## src/rtl/ts_sequence_tracker.sv

```systemverilog
// Receive-side ordered-set classifier and consecutive TS1/TS2 tracker (Gen1/Gen2 path).
// One COM-aligned 16-symbol ordered set is consumed per valid beat; all outputs registered.
module ts_sequence_tracker #(
    parameter int unsigned COUNT_WIDTH  = 5,
    parameter int unsigned TARGET_COUNT = 8
) (
    input  logic                   i_clk,
    input  logic                   i_reset,
    input  logic                   i_os_valid,
    input  logic [127:0]           i_os_data,
    input  logic                   i_clear_count,
    output logic [1:0]             o_os_type,
    output logic [COUNT_WIDTH-1:0] o_ts_count,
    output logic                   o_ts1_seen,
    output logic                   o_ts2_seen,
    output logic [7:0]             o_link_num,
    output logic [7:0]             o_lane_num,
    output logic [7:0]             o_n_fts,
    output logic [7:0]             o_rate_id,
    output logic [7:0]             o_train_ctl,
    output logic                   o_os_update,
    output logic                   o_os_error
);

    localparam int unsigned SYM_W    = 8;
    localparam int unsigned NUM_SYM  = 16;
    localparam int unsigned FIELDS_W = 5 * SYM_W;

    localparam logic [SYM_W-1:0] SYM_COM = 8'hBC;
    localparam logic [SYM_W-1:0] SYM_TS1 = 8'h4A;
    localparam logic [SYM_W-1:0] SYM_TS2 = 8'h45;
    localparam logic [SYM_W-1:0] SYM_SKP = 8'h1C;

    localparam logic [1:0] TYPE_NONE = 2'd0;
    localparam logic [1:0] TYPE_TS1  = 2'd1;
    localparam logic [1:0] TYPE_TS2  = 2'd2;
    localparam logic [1:0] TYPE_SKP  = 2'd3;

    localparam logic [COUNT_WIDTH-1:0] COUNT_MAX    = '1;
    localparam logic [COUNT_WIDTH-1:0] COUNT_ONE    = COUNT_WIDTH'(1);
    localparam logic [COUNT_WIDTH-1:0] COUNT_TARGET = COUNT_WIDTH'(TARGET_COUNT);

    typedef enum logic [0:0] {
        S_IDLE  = 1'b0,
        S_TRACK = 1'b1
    } state_t;

    state_t                 r_state;
    state_t                 w_state_nxt;
    logic [1:0]             r_track_type;
    logic [1:0]             w_track_type_nxt;
    logic [COUNT_WIDTH-1:0] r_count;
    logic [COUNT_WIDTH-1:0] w_count_nxt;
    logic [FIELDS_W-1:0]    r_fields;
    logic [FIELDS_W-1:0]    w_fields_nxt;
    logic [1:0]             r_os_type;
    logic [1:0]             w_os_type_nxt;
    logic                   r_update;
    logic                   w_update_nxt;
    logic                   r_error;
    logic                   w_error_nxt;
    logic                   r_ts1_seen;
    logic                   r_ts2_seen;
    logic                   w_ts1_seen_nxt;
    logic                   w_ts2_seen_nxt;

    logic [SYM_W-1:0]       w_sym [NUM_SYM];
    logic                   w_tail_ts1;
    logic                   w_tail_ts2;
    logic                   w_is_skp;
    logic                   w_is_ts;
    logic                   w_malformed;
    logic [1:0]             w_cls_type;
    logic [FIELDS_W-1:0]    w_fields_in;

    // Split the beat into symbols and classify it as TS1/TS2/SKP/malformed.
    always_comb begin
        w_tail_ts1 = 1'b1;
        w_tail_ts2 = 1'b1;
        for (int k = 0; k < int'(NUM_SYM); k++) begin
            w_sym[k] = i_os_data[SYM_W*k +: SYM_W];
        end
        for (int k = 6; k < int'(NUM_SYM); k++) begin
            if (w_sym[k] != SYM_TS1) w_tail_ts1 = 1'b0;
            if (w_sym[k] != SYM_TS2) w_tail_ts2 = 1'b0;
        end
        w_fields_in = i_os_data[SYM_W +: FIELDS_W];
        w_is_skp    = 1'b0;
        w_is_ts     = 1'b0;
        w_cls_type  = TYPE_NONE;
        if (w_sym[0] == SYM_COM) begin
            if (w_tail_ts1) begin
                w_is_ts    = 1'b1;
                w_cls_type = TYPE_TS1;
            end else if (w_tail_ts2) begin
                w_is_ts    = 1'b1;
                w_cls_type = TYPE_TS2;
            end else if ((w_sym[1] == SYM_SKP) && (w_sym[2] == SYM_SKP) && (w_sym[3] == SYM_SKP)) begin
                w_is_skp   = 1'b1;
                w_cls_type = TYPE_SKP;
            end
        end
        w_malformed = !(w_is_ts || w_is_skp);
    end

    // Next-state and next-output logic; clearCount beats any set on the same beat.
    always_comb begin
        w_state_nxt      = r_state;
        w_track_type_nxt = r_track_type;
        w_count_nxt      = r_count;
        w_fields_nxt     = r_fields;
        w_os_type_nxt    = r_os_type;
        w_update_nxt     = 1'b0;
        w_error_nxt      = 1'b0;

        if (i_clear_count) begin
            w_count_nxt   = '0;
            w_os_type_nxt = TYPE_NONE;
            w_state_nxt   = S_IDLE;
        end else if (i_os_valid) begin
            if (w_malformed) begin
                w_error_nxt   = 1'b1;
                w_count_nxt   = '0;
                w_os_type_nxt = TYPE_NONE;
                w_state_nxt   = S_IDLE;
            end else if (w_is_skp) begin
                w_os_type_nxt = TYPE_SKP;
                w_update_nxt  = 1'b1;
            end else begin
                w_update_nxt     = 1'b1;
                w_os_type_nxt    = w_cls_type;
                w_track_type_nxt = w_cls_type;
                w_fields_nxt     = w_fields_in;
                w_state_nxt      = S_TRACK;
                if ((r_state == S_TRACK) && (w_cls_type == r_track_type) && (w_fields_in == r_fields)) begin
                    w_count_nxt = (r_count == COUNT_MAX) ? r_count : r_count + COUNT_ONE;
                end else begin
                    w_count_nxt = COUNT_ONE;
                end
            end
        end

        w_ts1_seen_nxt = (w_count_nxt >= COUNT_TARGET) && (w_track_type_nxt == TYPE_TS1);
        w_ts2_seen_nxt = (w_count_nxt >= COUNT_TARGET) && (w_track_type_nxt == TYPE_TS2);
    end

    // Tracking FSM state register.
    always_ff @(posedge i_clk) begin
        if (i_reset) begin
            r_state <= S_IDLE;
        end else begin
            r_state <= w_state_nxt;
        end
    end

    // Count, training fields and output registers.
    always_ff @(posedge i_clk) begin
        if (i_reset) begin
            r_track_type <= TYPE_NONE;
            r_count      <= '0;
            r_fields     <= '0;
            r_os_type    <= TYPE_NONE;
            r_update     <= 1'b0;
            r_error      <= 1'b0;
            r_ts1_seen   <= 1'b0;
            r_ts2_seen   <= 1'b0;
        end else begin
            r_track_type <= w_track_type_nxt;
            r_count      <= w_count_nxt;
            r_fields     <= w_fields_nxt;
            r_os_type    <= w_os_type_nxt;
            r_update     <= w_update_nxt;
            r_error      <= w_error_nxt;
            r_ts1_seen   <= w_ts1_seen_nxt;
            r_ts2_seen   <= w_ts2_seen_nxt;
        end
    end

    assign o_os_type   = r_os_type;
    assign o_ts_count  = r_count;
    assign o_ts1_seen  = r_ts1_seen;
    assign o_ts2_seen  = r_ts2_seen;
    assign o_link_num  = r_fields[0*SYM_W +: SYM_W];
    assign o_lane_num  = r_fields[1*SYM_W +: SYM_W];
    assign o_n_fts     = r_fields[2*SYM_W +: SYM_W];
    assign o_rate_id   = r_fields[3*SYM_W +: SYM_W];
    assign o_train_ctl = r_fields[4*SYM_W +: SYM_W];
    assign o_os_update = r_update;
    assign o_os_error  = r_error;

endmodule
```

## config.mk

```make
export PLATFORM = asap7
export DESIGN_NAME = ts_sequence_tracker
export DESIGN_NICKNAME = d
export VERILOG_FILES = /design/src/rtl/ts_sequence_tracker.sv
export SDC_FILE = /design/constraint.sdc
export NUM_CORES = 1
export LEC_CHECK = 0
export ABC_AREA = 1
export BUFFER_PORTS_ARGS = -buffer_cell BUFx3_ASAP7_75t_R
export CAP_MARGIN = 15
export CORE_ASPECT_RATIO = 2
export CORE_UTILIZATION = 55
export CORNER = BC
export DETAILED_ROUTE_END_ITERATION = 8
export PLACE_DENSITY = 0.95
export SETUP_SLACK_MARGIN = 50.0
export SLEW_MARGIN = 10
export SYNTH_ARGS = -nofsm -noshare
export SYNTH_HDL_FRONTEND = slang
export SYNTH_SLANG_ARGS = --single-unit
export TNS_END_PERCENT = 50
```

## constraint.sdc

```tcl
# times in ps, capacitances in fF
create_clock -name i_clk -period 672 [get_ports i_clk]
set_clock_uncertainty 15 [all_clocks]
set_input_delay 100.8 -clock i_clk [delete_from_list [all_inputs] [get_ports i_clk]]
set_output_delay 100.8 -clock i_clk [all_outputs]
set_load 10 [all_outputs]
```

==> results.tsv, run 1 <==
stage	metric	value	unit
timing	timing_worst_slew_pin_value	199	ps
setup_path	crit_path_end_kind	flip-flop	
global_routing	grt_start_max_net_pins	57	
pwr	p_sw	65.4	µW
timing	min_period	386	ps
detailed_routing	drt.antenna.violating_nets	0	
timing	post-route-period-util	57.4	%
setup_path	data_required_time_at_the_worst_endpoint	700	ps
timing	totalNegativeSetupSlack	0	ps
finish	net_count_final	846	
floorplanning	rows	54	
pwr	swShare	26.3	%
synth	synth_top_cell_area_share	26.2	%
clock_network	postCtsSetupBuffers	0	
timing	worst_slew_margin_rel	37.9	%
placement	placedInstanceArea	78.0	µm²
synth	synthesis.nets	670	
floorplanning	floorplan.die.width	9.40	µm
floorplanning	ios	183	
floorplanning	floorplan.die_area	158	µm²
setup_path	critical_path.max_stage_delay	84	ps
clock_network	worst_setup_hold_path_clk_slew	23	ps
synth	part_of_the_yosys_area_used_for_sequential_elements	26.2	%
synth	yosys_warnings	1	
timing	setup_viol	0	
finish	insertedDiodeCount	0	
global_routing	first_global_vias	5394	
timing	finalMaxSlewViolations	0	
synth	post_synth_xor_area_fraction	2.66	%
setup_path	timing.critical_path.cells	BUFx3 -> INVx2 -> NOR2x1 -> NAND2x1 -> NOR2x1 -> NAND2x2 -> NOR3x1 -> NAND2x1 -> AOI211x1 -> NAND2x2 -> BUFx3 -> NAND2x1 -> OA211x2	
setup_path	path_buf_inv	3	
pwr	internal_power	183	µW
timing	final_hold_viol_count	0	
global_routing	grt_pass1_wl	2450	µm
detailed_routing	drt-initial-drc-count	46	
clock_network	htree_num_levels	2	
setup_path	startpoint_class	input port	
placement	place_worst_setup_slack	233	ps
pwr	clock_power_share	29.2	%
setup_path	critPathTopFamily	simple AND/OR/NAND/NOR gates	
synth	syn-mean-instance-area	0.112	µm²
finish	mostFrequentLayoutCells	183 x BUFx3, 94 x NOR2x1, 94 x NAND2x1	
pwr	vdd.ir_drop.worst	1.33	mV
synth	synth_area_leaders	DFFHQNx1 26%, NAND2x1 14%, NOR2x1 14%, OA211x2 7.9%, INVx1 6.4%	
floorplanning	core-area	107	µm²
synth	synth_cell_type_count	29	
global_routing	aggregate_global_route_resource_usage	12.2	%
synth	synth-adder-area-share	0	%
placement	global_placement_routability_congestion	0.596	
synth	yosys.area.top_type	DFFHQNx1	
detailed_routing	route.vias.total	5214	
pwr	power.share.sequential	48.4	%
timing	clock.fmax	2590	MHz
clock_network	cts_repair_resize_count	0	
clock_network	cts_root_buffer_type	BUFx4	
finish	layout-drive-gt1-share	40.1	%
global_routing	globalRouteOverflowTotal	0	
floorplanning	start_util	56.2	%
finish	synthToLayoutAreaGrowth	31.2	%
detailed_routing	detail_route.wirelength	1570	µm
setup_path	category_of_the_most_critical_setup_path	in -> reg	
finish	post_layout_instance_area	79.0	µm²
synth	synth_comb_area_leader	simple AND/OR/NAND/NOR gates	
synth	synth_area	60.2	µm²
pwr	p_total	249	µW
synth	synth.ff_latch_count	54	
detailed_routing	vias_per_cell	6.34	
clock_network	clock_tree.buffer_depth	2	
clock_network	cts-buffers-inserted	5	
finish	layout.cells.most_common	BUFx3	
timing	rsz0062_at_grt	no	
pwr	comb_power_share	22.4	%
clock_network	clock_latency	45	ps
hold_path	hold_path.class	reg -> reg	
detailed_routing	drc	0	
setup_path	data_arrival_at_the_endpoint_of_the_critical_path	414	ps
synth	synth-compound-area-share	20.3	%
run_status	status	completed	
detailed_routing	drt_pre_antenna_iters	4	
synth	synthesis.instances	538	
detailed_routing	routed_wire_length_per_instance	1.91	µm
floorplanning	floorplan.die.height	16.8	µm
clock_network	cts_sinks	54	
placement	port-buffer-count	182	
setup_path	cp_dominant_cell_by_count	NAND2x1	
pwr	power_per_cell_area	3150	mW/mm²
timing	final.setup.worst_slack	286	ps
placement	hpwl_after_detailed_placement	1380	µm
clock_network	cts_tree	built	
clock_network	cts.hold.buffers_added	0	
synth	share_of_synthesized_cell_area_in_and_or_nand_and_nor_gates	41.4	%
job	cap_viol_max_count	0	
pwr	power.leakage	50.4	nW
setup_path	crit_path_top_delay_cell	NAND2x2	
setup_path	critPathMaxFanout	56	
synthesized netlist by cell type:
library cell / number
NAND2x1: 95
NOR2x1: 94
INVx1: 88
DFFHQNx1: 54
OA211x2: 41
AND2x2: 23
NAND3x1: 15
OR4x1: 15
AO21x1: 9
AOI21x1: 9
BUFx2: 9
OAI21x1: 9
AO22x1: 8
AOI22x1: 7
INVx2: 7
OAI22x1: 7
XOR2x2: 7
OA21x2: 6
AND4x1: 5
BUFx6f: 5
AND3x1: 4
NAND2x2: 4
NOR3x1: 4
OA22x2: 4
OR3x1: 3
XNOR2x2: 3
AO32x1: 1
AOI211x1: 1
OR5x1: 1
state kept, by name, indices dropped and copies added (netlist names):
signal,cells
o_ts1_seen,1
r_fields,40
o_ts2_seen,1
o_os_update,1
o_os_error,1
r_track_type,2
r_state,1
o_os_type,2
o_ts_count,5
per-layer routing:
metal | vias to the layer above | wire length, µm | GRT usage (%) | part of all wire [%]
M1 | 2097 | - | - | -
M2 | 2664 | 393 | 17.7 | 25
M3 | 361 | 894 | 29.8 | 57
M4 | 92 | 190 | 5.74 | 12
M5 | 0 | 91 | 5.41 | 5.8
M6 | 0 | 0 | 0 | 0
M7 | - | 0 | 0 | 0
kinds of logic after synthesis:
logic type                after synthesis
xor gates and xnor gates               10
AOI/OAI and AO/OA                     102
and+or+nand+nor                       263
buffers and inverters                 109
DFF                                    54
layout make-up:
cell class,instances,area (µm²)
fill,557,28.1
sequential,54,15.7
timing repair buffer,183,16.0
clock buffer,8,0.933
multi-input combinational,375,38.9
inverter,95,4.26
tap,108,3.15
worst reg2reg max path, delay by kind of cell (launching register included):
| kind | cells | stage delay, ps |
|---|---|---|
| xor gates and xnor gates | 1 | 26 |
| AOI/OAI and AO/OA | 3 | 32 |
| DFF | 1 | 48 |
| and+or+nand+nor | 8 | 121 |
metrics by stage:
stage                     hold slack [ps]  cells  utilization, %
after floorplan                      29.0    538               -
after global placement               31.3    815            72.9
after detailed placement             32.4    815            72.9
after CTS                            32.5    823            73.7
after global routing                 33.9    823            73.7
final                                32.4    823            73.7
worst paths after layout:
check | startpoint | to | slack (ps) | cells past startpoint
worst max-delay path | i_os_data[126] | r_fields[2] | 286 | 13
worst min-delay path | o_os_type[0] | o_os_type[0] | 32 | 2
worst max register to register | r_fields[2] | o_ts1_seen | 428 | 12
worst min register to register | o_os_type[0] | o_os_type[0] | 32 | 2
power groups by stage:
stage	clock network, mW	logic, mW	registers, mW
after floorplan	0	0.0219	0.125
after global placement	0	0.0545	0.125
after detailed placement	0	0.0555	0.125
after CTS	0.0726	0.0556	0.120
after global routing	0.0758	0.0576	0.120
final	0.0727	0.0558	0.120
(Power assumes the default switching activity.)
==> run 2: changes to the inputs <==
Settings changed: CORE_UTILIZATION 55 to 46, PLACE_DENSITY 0.95 to 0.86.
Clock period 672 ps to 330 ps, I/O delays scaled along.
==> run 2 against run 1 <==
Register-to-register slack got worse by 340 ps. Largest cell class unchanged. Flip-flop and latch count is the same. Global-route usage shrank 1.3 points. Via count is 1.8% lower. Critical path depth shrank 1. Worst setup slack worse by 210 ps. Cell count rose by 1.7%. Sequential share of layout area is 0.27 points lower. Highest routed layer unchanged. Sequential power rose by 100%. Power grew 120%. Worst hold slack got worse by 25 ps.
==> results.tsv, run 2 (synthesis gave the netlist of run 1 again) <==
stage	metric	value	unit	change
detailed_routing	route.vias.total	5122		was 5,214
global_routing	grt_start_max_net_pins	42		was 57
hold_path	hold_path.class	in -> reg		was reg -> reg
timing	final_hold_viol_count	0		unchanged
setup_path	startpoint_class	input port		unchanged
detailed_routing	routed_wire_length_on_m4	196	µm	was 190 µm
timing	worst_slew_margin_rel	47.7	%	was 37.9%
clock_network	cts_repair_resize_count	0		unchanged
global_routing	grt_pass1_wl	2520	µm	was 2450 µm
floorplanning	floorplan.die.height	18.2	µm	was 16.8 µm
setup_path	crit_path_top_delay_cell	NAND2x2		unchanged
finish	mostFrequentLayoutCells	183 x BUFx3, 94 x NOR2x1, 94 x NAND2x1		unchanged
clock_network	cts_sinks	54		unchanged
setup_path	data_required_time_at_the_worst_endpoint	359	ps	was 700 ps
finish	final_core_util	62.5	%	was 73.7%
timing	clock.fmax	3960	MHz	
pwr	p_total	547	µW	was 249 µW
setup_path	data_arrival_at_the_endpoint_of_the_critical_path	282	ps	was 414 ps
pwr	power_per_cell_area	6830	mW/mm²	was 3150 mW/mm²
placement	port-buffer-count	182		unchanged
timing	post-route-period-util	76.6	%	
finish	largest_reg_flops	40		unchanged
detailed_routing	detail_route.wirelength	1610	µm	was 1570 µm
detailed_routing	m2_length	410	µm	was 393 µm
finish	regMostFlops	r_fields		unchanged
setup_path	path_buf_inv	2		was 3
clock_network	cts_root_buffer_type	BUFx4		unchanged
finish	layout.cells.most_common	BUFx3		unchanged
clock_network	worst_setup_hold_path_clk_slew	23	ps	about the same
setup_path	category_of_the_most_critical_setup_path	in -> reg		unchanged
clock_network	clock_latency	45	ps	about the same
placement	place_worst_setup_slack	25.3	ps	was 233 ps
setup_path	crit_path_end_kind	flip-flop		unchanged
detailed_routing	drt.antenna.violating_nets	0		unchanged
placement	hpwl_after_detailed_placement	1420	µm	was 1380 µm
setup_path	critPathTopFamily	simple AND/OR/NAND/NOR gates		unchanged
setup_path	cp_dominant_cell_by_count	NAND2x1		unchanged
finish	synthToLayoutAreaGrowth	33.0	%	was 31.2%
setup_path	critical_path.max_stage_delay	30	ps	was 84 ps
global_routing	aggregate_global_route_resource_usage	10.9	%	was 12.2%
detailed_routing	drt-initial-drc-count	148		was 46
clock_network	cts-buffers-inserted	5		unchanged
detailed_routing	drt_pre_antenna_iters	4		unchanged
clock_network	cts.hold.buffers_added	2		was 0
global_routing	first_global_vias	5448		was 5,394
timing	rsz0062_at_grt	no		unchanged
pwr	vdd.ir_drop.worst	2.92	mV	was 1.33 mV
clock_network	cts_tree	built		unchanged
finish	net_count_final	850		was 846
setup_path	critPathMaxFanout	32		was 56
detailed_routing	route.m3.wl	897	µm	was 894 µm
detailed_routing	vias_per_cell	6.12		was 6.34
finish	layout-drive-gt1-share	40.5	%	was 40.1%
job	cap_viol_max_count	0		unchanged
global_routing	globalRouteOverflowTotal	0		unchanged
clock_network	postCtsSetupBuffers	0		unchanged
detailed_routing	routed_wire_length_per_instance	1.92	µm	was 1.91 µm
finish	insertedDiodeCount	0		unchanged
timing	timing_worst_slew_pin_value	167	ps	was 199 ps
clock_network	clock_tree.buffer_depth	2		unchanged
timing	totalNegativeSetupSlack	0	ps	unchanged
floorplanning	floorplan.die.width	10.1	µm	was 9.40 µm
timing	setup_viol	0		unchanged
placement	global_placement_routability_congestion	0.596		about the same
floorplanning	core-area	128	µm²	was 107 µm²
floorplanning	floorplan.die_area	183	µm²	was 158 µm²
clock_network	htree_num_levels	2		unchanged
timing	min_period	253	ps	
run_status	status	completed		unchanged
floorplanning	ios	183		unchanged
timing	finalMaxSlewViolations	0		unchanged
timing	final.setup.worst_slack	77.3	ps	was 286 ps
floorplanning	start_util	47.0	%	was 56.2%
pwr	power.leakage	51.5	nW	was 50.4 nW
detailed_routing	drc	0		unchanged
detailed_routing	highest-signal-layer	M5		unchanged
setup_path	timing.critical_path.cells	BUFx3 -> AND2x2 -> NAND2x1 -> NOR2x1 -> NAND2x1 -> NOR3x1 -> NAND2x1 -> AOI211x1 -> NAND2x2 -> BUFx6f -> NAND2x1 -> OA211x2		was BUFx3 -> INVx2 -> NOR2x1 -> NAND2x1 -> NOR2x1 -> NAND2x2 -> NOR3x1 -> NAND2x1 -> AOI211x1 -> NAND2x2 -> BUFx3 -> NAND2x1 -> OA211x2
floorplanning	rows	59		was 54
==> run 2: worst reg2reg max path, delay by kind of cell, from the launching register on <==
kind | cells | stage delay, ps
AND/OR/NAND/NOR | 9 | 110
AO/OA/AOI/OAI | 4 | 57
flip-flops | 1 | 48
==> run 2: final timing paths <==
check / cells after the start / from / end / slack, ps
max: 12 / i_os_data[74] / r_fields[12] / 77
min reg2reg: 2 / o_os_type[0] / o_os_type[0] / 33
max reg2reg: 13 / r_fields[35] / o_ts1_seen / 89
min: 2 / i_os_data[41] / r_fields[33] / 7
==> run 2: final cells by class <==
class	count	area (µm²)
fillers	716	48.1
multi-input cells	375	38.9
repair buffers	187	16.4
flip-flops and latches	54	15.7
inverters	95	4.26
well taps	118	3.44
clock buffers	8	1.30
==> run 2: report_power, final <==
| part | switching [mW] | leakage (nW) | internal, mW |
|---|---|---|---|
| combinational | 0.0532 | 41.5 | 0.0607 |
| clock | 0.0833 | 1.15 | 0.105 |
| sequential | 0.000149 | 8.91 | 0.245 |
==> run 2: through the flow <==
step / area, µm² / std cells / hold WS, ps
after detailed placement: 78.6 / 827 / 32.8
after global placement: 78.6 / 827 / 32.7
after global routing: 80.0 / 837 / 6.14
after CTS: 80.0 / 837 / 6.53
final: 80.0 / 837 / 7.15
after floorplan: 60.2 / 538 / 29.0
==> run 2: metal layers <==
layer,global-route usage [%],vias up
M1,-,2105
M2,16.1,2587
M3,26.5,348
M4,4.94,82
M5,4.88,0
M6,0,0
M7,0,-
==> run 3: changes to the inputs <==
Settings changed: ABC_AREA 1 to 0, CORE_UTILIZATION 46 to 50, PLACE_DENSITY 0.86 to 0.9.
Clock period 330 ps to 260 ps, I/O delays scaled along.
==> run 3 against run 2 <==
The run now ends with setup timing unresolved. First-iteration DRC count shrank 21%. Critical path depth shrank 2. Worst hold slack lost 5.9 ps. Worst setup slack lost 120 ps. Clock power is essentially flat. Largest power group unchanged.
==> results.tsv, run 3 <==
stage	metric	value	unit	change
setup_path	critical_path.max_stage_delay	44	ps	was 30 ps
pwr	power_per_cell_area	7830	mW/mm²	was 6830 mW/mm²
synth	synth_cell_type_count	33		was 29
pwr	power.share.sequential	48.1	%	was 44.8%
setup_path	crit_path_top_delay_cell	DFFHQNx1		was NAND2x2
setup_path	category_of_the_most_critical_setup_path	reg -> reg		was in -> reg
synth	yosys.area.top_type	DFFHQNx1		unchanged
synth	synthesis.nets	588		was 670
synth	synth_area	52.6	µm²	was 60.2 µm²
setup_path	data_arrival_at_the_endpoint_of_the_critical_path	322	ps	was 282 ps
placement	hpwl_after_detailed_placement	1440	µm	was 1420 µm
synth	synth_area_leaders	DFFHQNx1 30%, OA211x2 10%, AO21x1 7.8%, INVx1 7.1%, OR4x1 5.6%		was DFFHQNx1 26%, NAND2x1 14%, NOR2x1 14%, OA211x2 7.9%, INVx1 6.4%
detailed_routing	drt_pre_antenna_iters	4		unchanged
clock_network	clock_latency	45	ps	about the same
pwr	p_sw	160	µW	was 137 µW
timing	worst_slew_margin_rel	73.2	%	was 47.7%
timing	finalMaxSlewViolations	0		unchanged
setup_path	path_buf_inv	0		was 2
clock_network	worst_setup_hold_path_clk_slew	23	ps	about the same
synth	ys_dominant_reg_cell	DFFHQNx1		unchanged
finish	finalNonFillerCells	846		was 837
detailed_routing	detail_route.wirelength	1850	µm	was 1610 µm
run_status	status	finished, violations left		was completed
finish	largest_reg_flops	40		unchanged
setup_path	crit_path_end_kind	flip-flop		unchanged
detailed_routing	routed_wire_length_per_instance	2.18	µm	was 1.92 µm
floorplanning	start_util	51.2	%	was 47.0%
placement	global_placement_routability_congestion	0.657		was 0.596
placement	placedInstanceArea	76.4	µm²	was 78.6 µm²
finish	insertedDiodeCount	0		unchanged
timing	final_hold_viol_count	0		unchanged
synth	synth.top_cells.by_count	86 x INVx1, 54 x DFFHQNx1, 47 x AO21x1		was 95 x NAND2x1, 94 x NOR2x1, 88 x INVx1
timing	setup_viol	7		was 0
placement	port-buffer-count	182		unchanged
placement	place_worst_setup_slack	-62.0	ps	was 25.3 ps
timing	post-route-period-util	115	%	
synth	yosysMostFrequentCell	INVx1		was NAND2x1
pwr	clock_power_share	29.2	%	was 34.4%
clock_network	cts_sinks	54		unchanged
detailed_routing	route.vias.total	5752		was 5,122
finish	regMostFlops	r_fields		unchanged
synth	synth_top_cell_area_share	29.9	%	was 26.2%
global_routing	globalRouteOverflowTotal	0		unchanged
clock_network	cts_tree	built		unchanged
detailed_routing	drt-initial-drc-count	117		was 148
setup_path	startpoint_class	flip-flop		was input port
floorplanning	rows	53		was 59
timing	final.setup.worst_slack	-39.8	ps	was 77.3 ps
clock_network	cts_root_buffer_type	BUFx4		unchanged
timing	clock.fmax	3340	MHz	
detailed_routing	drt.antenna.violating_nets	0		unchanged
timing	min_period	300	ps	
finish	layout-drive-gt1-share	55.5	%	was 40.5%
setup_path	critPathTopFamily	simple AND/OR/NAND/NOR gates		unchanged
floorplanning	floorplan.die_area	153	µm²	was 183 µm²
floorplanning	floorplan.die.height	16.5	µm	was 18.2 µm
setup_path	critPathMaxFanout	5		was 32
placement	place_inst	792		was 827
clock_network	clock_tree.buffer_depth	2		unchanged
timing	worst_hold_slack	1.25	ps	was 7.15 ps
detailed_routing	drc	0		unchanged
global_routing	aggregate_global_route_resource_usage	14.6	%	was 10.9%
pwr	power.leakage	63.6	nW	was 51.5 nW
synth	syn-mean-instance-area	0.115	µm²	was 0.112 µm²
floorplanning	ios	183		unchanged
pwr	internal_power	487	µW	was 410 µW
clock_network	htree_num_levels	2		unchanged
floorplanning	floorplan.die.width	9.26	µm	was 10.1 µm
finish	synthToLayoutAreaGrowth	57.1	%	was 33.0%
finish	post_layout_instance_area	82.7	µm²	was 80.0 µm²
setup_path	timing.critical_path.cells	XOR2x2 -> AND4x1 -> AND5x1 -> AND5x2 -> AND3x1 -> NAND3x1 -> AO22x2 -> AOI211x1 -> AO211x2 -> AND4x2		was BUFx3 -> AND2x2 -> NAND2x1 -> NOR2x1 -> NAND2x1 -> NOR3x1 -> NAND2x1 -> AOI211x1 -> NAND2x2 -> BUFx6f -> NAND2x1 -> OA211x2
finish	net_count_final	871		was 850
pwr	vdd.ir_drop.worst	3.13	mV	was 2.92 mV
global_routing	first_global_vias	5902		was 5,448
timing	rsz0062_at_grt	yes		was no
run_status	failed_checks	setup timing		
finish	mostFrequentLayoutCells	245 x BUFx3, 85 x INVx1, 54 x DFFHQNx1		was 183 x BUFx3, 94 x NOR2x1, 94 x NAND2x1
hold_path	hold_path.class	in -> reg		unchanged
detailed_routing	vias_per_cell	6.80		was 6.12
pwr	swShare	24.8	%	was 25.0%
global_routing	grt_start_max_net_pins	42		unchanged
synth	synthesis.instances	456		was 538
clock_network	cts-buffers-inserted	5		unchanged
pwr	comb_power_share	22.7	%	was 20.8%
finish	nFillCells	440		was 716
synth	async_reset_ff_share	0	%	unchanged
finish	layout.cells.most_common	BUFx3		unchanged
timing	timing_worst_slew_pin_value	85.7	ps	was 167 ps
job	cap_viol_max_count	0		unchanged
setup_path	data_required_time_at_the_worst_endpoint	282	ps	was 359 ps
global_routing	grt_pass1_wl	2790	µm	was 2520 µm
synth	synth.ff_latch_count	54		unchanged
synth	yosys_warnings	1		unchanged
floorplanning	core-area	103	µm²	was 128 µm²
synth	part_of_the_yosys_area_used_for_sequential_elements	29.9	%	was 26.2%
==> run 3: changes by cell type in the layout (fill, tap and decap cells not counted), sizes merged, moves of 13 or more <==
cell	previous run	this run
OR4	15	29
AND4	5	18
NAND2	99	25
NOR2	94	17
BUF	195	302
AO21	9	49
AND2	23	6
==> run 3: path summary, 6_finish.rpt <==
| path | startpoint | endpoint | slack [ps] | cells after the start |
|---|---|---|---|---|
| worst max-delay path | r_fields[33] | o_ts2_seen | -40 | 10 |
| worst min-delay path | i_os_data[27] | r_fields[19] | 1 | 2 |
| worst max register to register | r_fields[33] | o_ts2_seen | -40 | 10 |
| worst min register to register | o_os_type[0] | o_os_type[0] | 29 | 1 |
==> run 3: logic make-up (layout without fill, tap and decap cells) <==
kind of cell | after synthesis | count (layout) | synth area share (%)
XOR/XNOR | 10 | 10 | 3.05
flip-flops | 54 | 54 | 29.9
AO/OA/AOI/OAI | 140 | 140 | 29.7
AND/OR/NAND/NOR | 148 | 148 | 27.6
buffers and inverters | 104 | 388 | 9.78
==> run 3: power by group through the flow <==
stage / Clock, mW / Combinational [mW] / Sequential (mW)
5_1_grt: 0.196 / 0.150 / 0.311
3_3_place_gp: 0 / 0.129 / 0.324
4_1_cts: 0.187 / 0.141 / 0.311
3_5_place_dp: 0 / 0.131 / 0.324
2_1_floorplan: 0 / 0.0410 / 0.324
6_report: 0.189 / 0.147 / 0.311
==> run 3: routing by layer <==
metal  vias up  track usage (%)  routed length [µm]
M1        2205                -                   -
M2        2892             21.7                 468
M3         515             34.9                1000
M4         140             4.27                 194
M5           0             9.55                 184
M6           0                0                   0
M7           -                0                   0
==> run 3: cell type report <==
cell class | instances | area, µm² | share of cell area, %
clock buffers | 8 | 0.933 | 1.13
inverters | 86 | 3.78 | 4.57
multi-input cells | 298 | 32.2 | 38.9
flip-flops and latches | 54 | 15.7 | 19.0
well taps | 106 | 3.09 | 3.74
repair buffers | 294 | 27.0 | 32.6
==> run 3: timing repair <==
action | 4_1_cts | 5_1_grt
endpoints found under the setup margin | 51 | 51
pin swaps | 16 | 54
setup buffers | 7 | 5
gates resized for setup | 19 | 23
endpoints found under the hold margin | 29 | 0
hold buffers | 29 | 0
gates cloned | 5 | 0
==> run 3: metrics by stage <==
step	utilization [%]	setup TNS [ps]	total power, mW
2_1_floorplan	-	-234	0.365
3_3_place_gp	74.4	-1241	0.453
3_5_place_dp	74.4	-1342	0.455
4_1_cts	79.0	-184	0.640
5_1_grt	80.5	-230	0.658
6_report	80.5	-191	0.647
